`src/rtl/squash_pkg.sv`:
```
// Shared types and width helpers for the squash 5/3 lifting sequencer.
package squash_pkg;

  localparam int unsigned SQ_DATA_W  = 8;
  localparam int unsigned SQ_MAX_LEN = 16;
  localparam int unsigned SQ_ADDR_W  = 4;
  localparam int unsigned LIFT_RND   = 2;

  // Coefficient widths derived from the sample width.
  function automatic int unsigned sq_h_w(input int unsigned dw);
    return dw + 1;
  endfunction

  function automatic int unsigned sq_l_w(input int unsigned dw);
    return dw + 2;
  endfunction

  function automatic int unsigned sq_sum_w(input int unsigned dw);
    return dw + 3;
  endfunction

  typedef enum logic [2:0] {
    ST_IDLE,
    ST_PRIME,
    ST_RD_ODD,
    ST_RD_EVEN,
    ST_CALC,
    ST_EMIT
  } sq_state_e;

endpackage

```
`src/rtl/squash_lift_pe.sv`:
```
// Combinational 5/3 lifting step: predict d[n], then update s[n] with floor rounding.
module squash_lift_pe
  import squash_pkg::*;
#(
  parameter  int unsigned DATA_W = SQ_DATA_W,
  localparam int unsigned H_W    = sq_h_w(DATA_W),
  localparam int unsigned L_W    = sq_l_w(DATA_W)
) (
  input  logic [DATA_W-1:0]     i_x_even,
  input  logic [DATA_W-1:0]     i_x_odd,
  input  logic [DATA_W-1:0]     i_x_next,
  input  logic signed [H_W-1:0] i_d_prev,
  input  logic                  i_first,
  output logic signed [H_W-1:0] o_d,
  output logic signed [L_W-1:0] o_s
);

  localparam int unsigned SUM_W = sq_sum_w(DATA_W);

  logic signed [SUM_W-1:0] w_xe;
  logic signed [SUM_W-1:0] w_xo;
  logic signed [SUM_W-1:0] w_xn;
  logic signed [SUM_W-1:0] w_d;
  logic signed [SUM_W-1:0] w_dp;
  logic signed [SUM_W-1:0] w_s;

  assign w_xe = $signed(SUM_W'(i_x_even));
  assign w_xo = $signed(SUM_W'(i_x_odd));
  assign w_xn = $signed(SUM_W'(i_x_next));

  assign w_d  = w_xo - ((w_xe + w_xn) >>> 1);
  // Left edge mirrors d[0] into d[-1].
  assign w_dp = i_first ? w_d : SUM_W'(i_d_prev);
  assign w_s  = w_xe + ((w_dp + w_d + $signed(SUM_W'(LIFT_RND))) >>> 2);

  assign o_d = H_W'(w_d);
  assign o_s = L_W'(w_s);

endmodule

```
`src/rtl/squash_lift_ctrl.sv`:
```
// Line sequencer for the 5/3 lifting transform: fetches even/odd samples,
// runs the lifting PE and hands out one H/L pair per handshake.
module squash_lift_ctrl
  import squash_pkg::*;
#(
  parameter  int unsigned DATA_W  = SQ_DATA_W,
  parameter  int unsigned MAX_LEN = SQ_MAX_LEN,
  parameter  int unsigned ADDR_W  = SQ_ADDR_W,
  localparam int unsigned H_W     = sq_h_w(DATA_W),
  localparam int unsigned L_W     = sq_l_w(DATA_W)
) (
  input  logic                  clk,
  input  logic                  rst_n,
  input  logic                  start,
  input  logic [ADDR_W:0]       line_len,
  output logic                  mem_rd,
  output logic [ADDR_W-1:0]     mem_addr,
  input  logic [DATA_W-1:0]     mem_data,
  output logic                  out_valid,
  input  logic                  out_ready,
  output logic signed [H_W-1:0] out_h,
  output logic signed [L_W-1:0] out_l,
  output logic                  busy,
  output logic                  done,
  output logic                  err
);

  localparam int unsigned LEN_W  = ADDR_W + 1;
  localparam int unsigned PAIR_W = ADDR_W - 1;

  sq_state_e               r_state;
  logic                    r_phase;
  logic [PAIR_W-1:0]       r_n;
  logic [PAIR_W-1:0]       r_last_n;
  logic [DATA_W-1:0]       r_x_even;
  logic [DATA_W-1:0]       r_x_odd;
  logic [DATA_W-1:0]       r_x_next;
  logic signed [H_W-1:0]   r_d_prev;
  logic                    r_mem_rd;
  logic [ADDR_W-1:0]       r_mem_addr;
  logic                    r_out_valid;
  logic signed [H_W-1:0]   r_out_h;
  logic signed [L_W-1:0]   r_out_l;
  logic                    r_busy;
  logic                    r_done;
  logic                    r_err;

  logic                    w_len_ok;
  logic                    w_last;
  logic [PAIR_W-1:0]       w_n_inc;
  logic signed [H_W-1:0]   w_d;
  logic signed [L_W-1:0]   w_s;

  assign w_len_ok = !line_len[0] && (line_len >= LEN_W'(2)) && (line_len <= LEN_W'(MAX_LEN));
  assign w_last   = (r_n == r_last_n);
  assign w_n_inc  = r_n + PAIR_W'(1);

  squash_lift_pe #(.DATA_W(DATA_W)) u_pe (
    .i_x_even (r_x_even),
    .i_x_odd  (r_x_odd),
    .i_x_next (r_x_next),
    .i_d_prev (r_d_prev),
    .i_first  (r_n == '0),
    .o_d      (w_d),
    .o_s      (w_s)
  );

  // Read states alternate issue (phase 0) and capture (phase 1); the strobe
  // for the next read is raised on the transition that enters its state.
  always_ff @(posedge clk or negedge rst_n) begin
    if (!rst_n) begin
      r_state     <= ST_IDLE;
      r_phase     <= 1'b0;
      r_n         <= '0;
      r_last_n    <= '0;
      r_x_even    <= '0;
      r_x_odd     <= '0;
      r_x_next    <= '0;
      r_d_prev    <= '0;
      r_mem_rd    <= 1'b0;
      r_mem_addr  <= '0;
      r_out_valid <= 1'b0;
      r_out_h     <= '0;
      r_out_l     <= '0;
      r_busy      <= 1'b0;
      r_done      <= 1'b0;
      r_err       <= 1'b0;
    end else begin
      r_done <= 1'b0;
      r_err  <= 1'b0;
      case (r_state)
        ST_IDLE: begin
          if (start) begin
            if (w_len_ok) begin
              r_state    <= ST_PRIME;
              r_phase    <= 1'b0;
              r_n        <= '0;
              r_last_n   <= PAIR_W'(line_len[ADDR_W:1] - ADDR_W'(1));
              r_mem_rd   <= 1'b1;
              r_mem_addr <= '0;
              r_busy     <= 1'b1;
            end else begin
              r_err <= 1'b1;
            end
          end
        end
        ST_PRIME: begin
          if (!r_phase) begin
            r_phase  <= 1'b1;
            r_mem_rd <= 1'b0;
          end else begin
            r_x_even   <= mem_data;
            r_state    <= ST_RD_ODD;
            r_phase    <= 1'b0;
            r_mem_rd   <= 1'b1;
            r_mem_addr <= {r_n, 1'b1};
          end
        end
        ST_RD_ODD: begin
          if (!r_phase) begin
            r_phase  <= 1'b1;
            r_mem_rd <= 1'b0;
          end else begin
            r_x_odd <= mem_data;
            r_phase <= 1'b0;
            if (w_last) begin
              // Right edge: x[len] mirrors x[len-2], no fetch needed.
              r_x_next <= r_x_even;
              r_state  <= ST_CALC;
            end else begin
              r_state    <= ST_RD_EVEN;
              r_mem_rd   <= 1'b1;
              r_mem_addr <= {w_n_inc, 1'b0};
            end
          end
        end
        ST_RD_EVEN: begin
          if (!r_phase) begin
            r_phase  <= 1'b1;
            r_mem_rd <= 1'b0;
          end else begin
            r_x_next <= mem_data;
            r_phase  <= 1'b0;
            r_state  <= ST_CALC;
          end
        end
        ST_CALC: begin
          r_out_h     <= w_d;
          r_out_l     <= w_s;
          r_out_valid <= 1'b1;
          r_state     <= ST_EMIT;
        end
        ST_EMIT: begin
          if (out_ready) begin
            r_out_valid <= 1'b0;
            r_d_prev    <= r_out_h;
            r_x_even    <= r_x_next;
            if (w_last) begin
              r_state <= ST_IDLE;
              r_busy  <= 1'b0;
              r_done  <= 1'b1;
            end else begin
              r_n        <= w_n_inc;
              r_state    <= ST_RD_ODD;
              r_phase    <= 1'b0;
              r_mem_rd   <= 1'b1;
              r_mem_addr <= {w_n_inc, 1'b1};
            end
          end
        end
        default: r_state <= ST_IDLE;
      endcase
    end
  end

  assign mem_rd    = r_mem_rd;
  assign mem_addr  = r_mem_addr;
  assign out_valid = r_out_valid;
  assign out_h     = r_out_h;
  assign out_l     = r_out_l;
  assign busy      = r_busy;
  assign done      = r_done;
  assign err       = r_err;

endmodule

```
`config.mk`:
```
export PLATFORM = asap7
export DESIGN_NAME = squash_lift_ctrl
export DESIGN_NICKNAME = d
export VERILOG_FILES = /design/src/rtl/squash_pkg.sv /design/src/rtl/squash_lift_pe.sv /design/src/rtl/squash_lift_ctrl.sv
export SDC_FILE = /design/constraint.sdc
export NUM_CORES = 1
export LEC_CHECK = 0
export BUFFER_PORTS_ARGS = -buffer_cell BUFx2_ASAP7_75t_R
export CORE_ASPECT_RATIO = 1.25
export CORE_UTILIZATION = 40
export CORNER = BC
export DETAILED_ROUTE_END_ITERATION = 8
export MAX_ROUTING_LAYER = M5
export SLEW_MARGIN = 20
export SYNTH_ARGS = -nofsm -noshare
export SYNTH_HDL_FRONTEND = slang
export SYNTH_SLANG_ARGS = --single-unit
export TNS_END_PERCENT = 50
```
`constraint.sdc`:
```
# times in ps, capacitances in fF
create_clock -name clk -period 530 [get_ports clk]
set_input_delay 106 -clock clk [delete_from_list [all_inputs] [get_ports clk]]
set_output_delay 106 -clock clk [all_outputs]
set_load 3 [all_outputs]
```
==> results of run 1 <==
through the flow:
step	area, um2	TNS (ps)	instances
after global routing	93.0	-205	846
after detailed placement	90.1	-99.7	823
after CTS	92.1	-82.0	841
final	93.0	-97.9	846
after floorplan	83.1	-152	661
after global placement	90.1	-53.0	823
registers in the layout, summed over array words and instances (netlist names):
signal     flops
busy           1
done           1
err            1
mem_addr       4
mem_rd         1
out_h          9
out_l         10
out_valid      1
r_d_prev       9
r_last_n       3
r_n            3
r_phase        1
r_state        3
r_x_even       8
r_x_next       8
r_x_odd        8
cell type report:
cell class | instances | share of cell area, %
Inverter | 70 | 3.29
Tie cell | 71 | 3.34
Multi-Input combinational cell | 414 | 50.8
Clock inverter | 4 | 0.345
Tap cell | 116 | 3.64
Timing Repair Buffer | 88 | 8.09
Sequential cell | 71 | 28.9
Clock buffer | 12 | 1.57
cells by family (layout without fill, tap and decap cells):
| group | after synthesis | in the layout | synth area share [%] |
|---|---|---|---|
| buf+inv | 105 | 174 | 7.43 |
| xor+xnor | 53 | 53 | 10.7 |
| simple gates | 164 | 164 | 18.6 |
| compound gates | 169 | 169 | 24.0 |
| flops | 71 | 71 | 33.6 |
| other cells | 1 | 71 | 0.0546 |
| fa+ha+maj | 28 | 28 | 5.59 |
per-layer routing:
metal	vias to the layer above	wire [um]
M3	193	762
M2	3114	609
M6	0	0
M4	43	79
M7	-	0
M1	2133	-
M5	0	40
critical path, stage by stage, from the launching register on:
cell         delay [ps]
DFFASRHQNx1          44
OR2x2                22
FAx1                 21
XNOR2x2              27
XNOR2x2              27
FAx1                 20
INVx1                14
FAx1                 25
MAJx2                27
MAJx2                19
MAJx2                18
MAJx2                19
FAx1                 42
INVx1                21
NOR2x1               15
OR3x4                38
OA21x2               15
OA22x2               19
OAI22x1              11
XNOR2x2              29
AO222x2              33
NAND2x1              13
AO211x2              22
placed cells by master, fill, tap and decap left out, types with 4 or more instances in the layout:
cell         synthesis  layout
OA21x2              43      43
XOR2x2              18      18
BUFx2               26      45
AND3x1              16      16
TIEHIx1              1      71
MAJx2               17      17
OAI22x1              5       5
DFFASRHQNx1         71      71
AOI21x1             24      24
XNOR2x1              4       4
AO21x1              38      37
NAND2x1             67      66
OR3x1               15      15
OA211x2             21      21
AND2x2              29      29
BUFx4                0       9
BUFx3                5      42
NOR2x1              14      14
INVx1               70      70
XNOR2x2             31      31
OR2x2               12      12
FAx1                11      11
OAI21x1             12      12
AO32x1               5       5
AO211x2              4       4
how the worst max path moves through the flow:
stage	from	to	slack, ps	depth (start not counted)
floorplan	r_x_even[0]	out_l[8]	-42	22
global placement	r_x_next[0]	out_l[7]	-15	22
detailed placement	r_x_next[0]	out_l[8]	-25	22
CTS	r_x_next[0]	out_l[8]	-23	22
global route	r_x_even[0]	out_l[8]	-43	22
finish	r_x_next[0]	out_l[8]	-26	22
what timing repair did:
action,4_1_cts,5_1_grt
endpoints found under the setup margin,5,6
gates resized for setup,2,0
pin swaps,14,9
hold endpoints to repair,0,0
setup buffers,2,3
==> results.json, run 1 <==
{
  "yosysTopAreaCellShare_pct": 33.6,
  "drive_gt1_share_pct": 39.9,
  "fmax_ghz": 1.80,
  "fillCellCount": 1040,
  "dr_total_vias": 5483,
  "area_delta_synth_final_pct": 16.2,
  "hold_depth": 1,
  "grt_max_degree": 72,
  "critical_path_class": "flip-flop to flip-flop",
  "yosys-top-cells-area": "DFFASRHQNx1, NAND2x1, XNOR2x2, OA21x2, AO21x1",
  "worstSkewPairLatency_ps": 48,
  "gr-total-overflow": 0,
  "grt_use_m2_pct": 16.2,
  "r2r_setup_slack_ps": -26,
  "grt_pass1_vias": 5124,
  "clock_skew_ps": 3.45,
  "viasPerCell": 6.48,
  "die_w_um": 14.7,
  "slew_headroom_pct": 54.4,
  "async_reset_ff_share_pct": 100,
  "layout_setup_ws_ps": -26.3,
  "worst_slew_pin_slew_ps": 146,
  "nets": 753,
  "status": "finished, violations left",
  "pre_cts_ws_ps": -25.2,
  "start_util_pct": 40.6,
  "grt_pass1_wl_mm": 2.43,
  "num_antenna_cells": 0,
  "ys_top_cells_by_count": "DFFASRHQNx1, INVx1, NAND2x1",
  "startpoint_type": "flip-flop",
  "hp-class": "flip-flop to flip-flop",
  "use_m3_pct": 14.9,
  "dp_hpwl_mm": 1.17,
  "ys.flop_type": "DFFASRHQNx1",
  "numCtsBuffers": 9,
  "cp_max_fo": 4,
  "synthMostInstantiatedCell": "DFFASRHQNx1",
  "drt_first_pass_iters": 4,
  "die_area_um2": 261,
  "hp-start": "busy",
  "grt_usage_pct": 9.33,
  "holdBufCountCts": 0,
  "r2r_cells": 22,
  "cts_htree_levels": 3,
  "core_area_um2": 197,
  "synth_area_um2": 80.1,
  "multi_input_area_um2": 47.2,
  "whs_endpoint": "busy",
  "clock-sinks": 71,
  "yosysTopAreaCell": "DFFASRHQNx1",
  "hold_ws_ps": 39.5,
  "final_core_util_pct": 47.2,
  "drt_iter0_markers": 113,
  "drt-total-wl_mm": 1.49,
  "clk_path_buf_depth": 2,
  "reg2reg_from": "r_x_next[0]",
  "yosysSeqAreaShare_pct": 33.6,
  "min_period_over_period_pct": 105,
  "m4_usage_pct": 1.76,
  "gp_congestion": 0.612,
  "tritoncts": "built",
  "drtAntennaViolNets": 0,
  "die_h_um": 17.8,
  "ys_types": 43,
  "clk_pin_slew_worst_paths_ps": 19,
  "period_needed_ps": 556,
  "cts-root-buf": "BUFx4",
  "required_ps": 565,
  "r2r-end": "out_l[8]",
  "seqCellArea_um2": 26.9,
  "ys_ff_latch": 71,
  "busiest_layer": "M2",
  "hold_viol": 0,
  "syn_inst": 591,
  "violations": "negative setup slack",
  "rows": 58,
  "rsz0062_at_grt": "yes",
  "crit_arrival_ps": 591,
  "end_kind": "flip-flop",
  "slew_viol_final": 0,
  "portBuffers": 44,
  "io_pins": 45,
  "yosysWarnings": 1,
  "routedWlPerCell_um": 1.76,
  "max_cap_viol_count": 0,
  "syn_avg_cell_area_um2": 0.135,
  "finalSetupViolations": 5,
  "drc": 0
}
Power of run 1 is left out: the tool's default activity adds up to more than one toggle a clock period on the data nets, which glitch-free logic cannot reach.
==> run 2: changes to the inputs <==
--- a/config.mk
+++ b/config.mk
@@ -11,8 +11,11 @@
 export CORNER = BC
 export DETAILED_ROUTE_END_ITERATION = 8
 export MAX_ROUTING_LAYER = M5
+export REMOVE_ABC_BUFFERS = 1
 export SLEW_MARGIN = 20
 export SYNTH_ARGS = -nofsm -noshare
 export SYNTH_HDL_FRONTEND = slang
+export SYNTH_HIERARCHICAL = 1
+export SYNTH_MINIMUM_KEEP_SIZE = 0
 export SYNTH_SLANG_ARGS = --single-unit
 export TNS_END_PERCENT = 50
==> run 2 against run 1 <==
Effect of this change: the flow still finishes with violations (negative setup slack); final cell count up 14%; register-to-register slack got worse by 62 ps; clock-buffer cell count rose by 1; die area increased by 7.6%; global-route usage increased by 0.64 points; critical path depth grew 6; final area grew 11%; via count grew 15%; critical path type unchanged.
==> results.json, run 2 <==
{
  "portBuffers": 44,
  "routedWlPerCell_um": 1.77,
  "drt_first_pass_iters": 4,
  "grt_pass1_wl_mm": 2.82,
  "layout_setup_ws_ps": -88.8,
  "clk_path_buf_depth": 2,
  "io_pins": 45,
  "die_w_um": 15.2,
  "hp-class": "flip-flop to flip-flop",
  "critical_path_class": "flip-flop to flip-flop",
  "ys_ff_latch": 71,
  "grt_max_degree": 54,
  "largest_reg_flops": 10,
  "clk_pin_slew_worst_paths_ps": 19,
  "gp_congestion": 0.592,
  "clock_skew_ps": 4.77,
  "drt_iter0_markers": 140,
  "holdBufCountCts": 0,
  "worstSkewPairLatency_ps": 50,
  "worst_slew_pin_slew_ps": 190,
  "gr-total-overflow": 0,
  "cts_htree_levels": 3,
  "dr_total_vias": 6291,
  "fmax_ghz": 1.62,
  "min_period_over_period_pct": 117,
  "yosysWarnings": 33,
  "rows": 60,
  "period_needed_ps": 619,
  "max_stage_delay_ps": 46,
  "numCtsBuffers": 9,
  "required_ps": 565,
  "grt_pass1_vias": 6142,
  "ys_types": 46,
  "drc": 0,
  "nets": 866,
  "syn_inst": 663,
  "slew_viol_final": 0,
  "drtAntennaViolNets": 0,
  "yosysSeqAreaShare_pct": 30.9,
  "async_reset_ff_share_pct": 100,
  "tritoncts": "built",
  "grt_usage_pct": 9.97,
  "drive_gt1_share_pct": 36.6,
  "die_h_um": 18.5,
  "core_area_um2": 213,
  "synthMostInstantiatedCell": "INVx1",
  "fillCellCount": 1182,
  "end_kind": "flip-flop",
  "post-route-cell-area_um2": 103,
  "slew_headroom_pct": 40.5,
  "clock-sinks": 71,
  "cp_slowest_cell": "FAx1",
  "mostFrequentLayoutCells": "INVx1, BUFx3, DFFASRHQNx1, TIEHIx1, NAND2x1",
  "crit_arrival_ps": 654,
  "synth_area_um2": 87.1,
  "syn_avg_cell_area_um2": 0.131,
  "start_util_pct": 41.0,
  "postPlaceCellArea_um2": 99.8,
  "area_delta_synth_final_pct": 18.2,
  "drt-total-wl_mm": 1.70,
  "status": "finished, violations left",
  "hold_viol": 0,
  "die_area_um2": 281,
  "yosysTopAreaCellShare_pct": 30.9,
  "startpoint_type": "flip-flop",
  "yosys-top-cells-area": "DFFASRHQNx1, NAND2x1, AO21x1, INVx1, OA21x2",
  "finalSetupViolations": 6,
  "cp_max_fo": 4,
  "crit_top_cell": "FAx1",
  "max_cap_viol_count": 0,
  "yosysTopAreaCell": "DFFASRHQNx1",
  "cts-root-buf": "BUFx4",
  "ys.flop_type": "DFFASRHQNx1",
  "layout_commonest_cell": "INVx1",
  "ys_top_cells_by_count": "INVx1, DFFASRHQNx1, NAND2x1",
  "violations": "negative setup slack",
  "num_antenna_cells": 0,
  "rsz0062_at_grt": "yes",
  "dp_hpwl_mm": 1.34,
  "viasPerCell": 6.54
}
-- run 2: changes by cell type in the layout (fill, tap and decap cells not counted), sizes merged, moves of 6 or more --
cell,change
MAJ,-8
AO31,+10
NOR2,+19
OA21,-9
INV,+33
AND2,-6
BUF,+41
XNOR2,-17
AO21,+14
AND4,+8
-- run 2: final cells by class --
class                   count  area, um2  area share (%)
clock buffers              13       1.63            1.59
clock inverters             3      0.262           0.255
inverters                 104       4.64            4.51
multi-input cells         452       52.3            50.8
flip-flops and latches     71       26.9            26.2
well taps                 120       3.50            3.40
tie cells                  71       3.11            3.02
repair buffers            128       10.6            10.3
-- run 2: worst paths after layout --
| check | from | to | slack (ps) | depth (start not counted) |
|---|---|---|---|---|
| hold reg to reg | busy | busy | 39 | 1 |
| hold / removal | busy | busy | 39 | 1 |
| setup reg to reg | r_x_next[0] | out_l[7] | -89 | 28 |
| setup / recovery | r_x_next[0] | out_l[7] | -89 | 28 |
| max in group asynchronous | rst_n | r_x_even[6] | 378 | 2 |
| min in group asynchronous | rst_n | r_last_n[2] | 65 | 1 |
-- run 2: critical path, delay by kind of cell (launching register included) --
family,cells,cell delay [ps]
AO/OA/AOI/OAI,4,71
XOR/XNOR,4,94
adder cells (fa/ha/maj),9,228
buffers and inverters,6,81
flip-flops,1,44
AND/OR/NAND/NOR,5,83
-- run 2: timing repair --
item                                    CTS  global route
pin swaps                                26             3
setup buffers                             7             6
endpoints found under the setup margin    7             7
resized for setup                         3             2
-- run 2: stage by stage --
step | std cells | hold slack [ps] | setup TNS, ps | util [%] | worst slack (ps)
2_1_floorplan | 698 | 37.0 | -752 | - | -140
3_3_place_gp | 933 | 38.2 | -482 | 46.9 | -99.3
3_5_place_dp | 933 | 38.6 | -575 | 46.9 | -113
4_1_cts | 956 | 38.8 | -411 | 48.1 | -86.6
5_1_grt | 962 | 40.4 | -567 | 48.4 | -110
6_report | 962 | 38.6 | -434 | 48.4 | -88.8
-- run 2: routing by layer --
metal	up-vias	global-route usage, %	wire length (um)
M6	0	-	0
M1	2490	-	-
M2	3529	16.0	630
M4	38	1.67	96
M5	0	2.03	38
M7	-	-	0
M3	234	17.2	932
-- run 2: logic make-up after synthesis --
| family | after synthesis | synth area share, % |
|---|---|---|
| AO/OA/AOI/OAI | 202 | 28.3 |
| AND/OR/NAND/NOR | 192 | 20.7 |
| buffers and inverters | 139 | 8.99 |
| flip-flops | 71 | 30.9 |
| XOR/XNOR | 37 | 6.85 |
| adder cells (fa/ha/maj) | 21 | 4.17 |
| other | 1 | 0.0502 |
Power of run 2 is left out for the same reason.
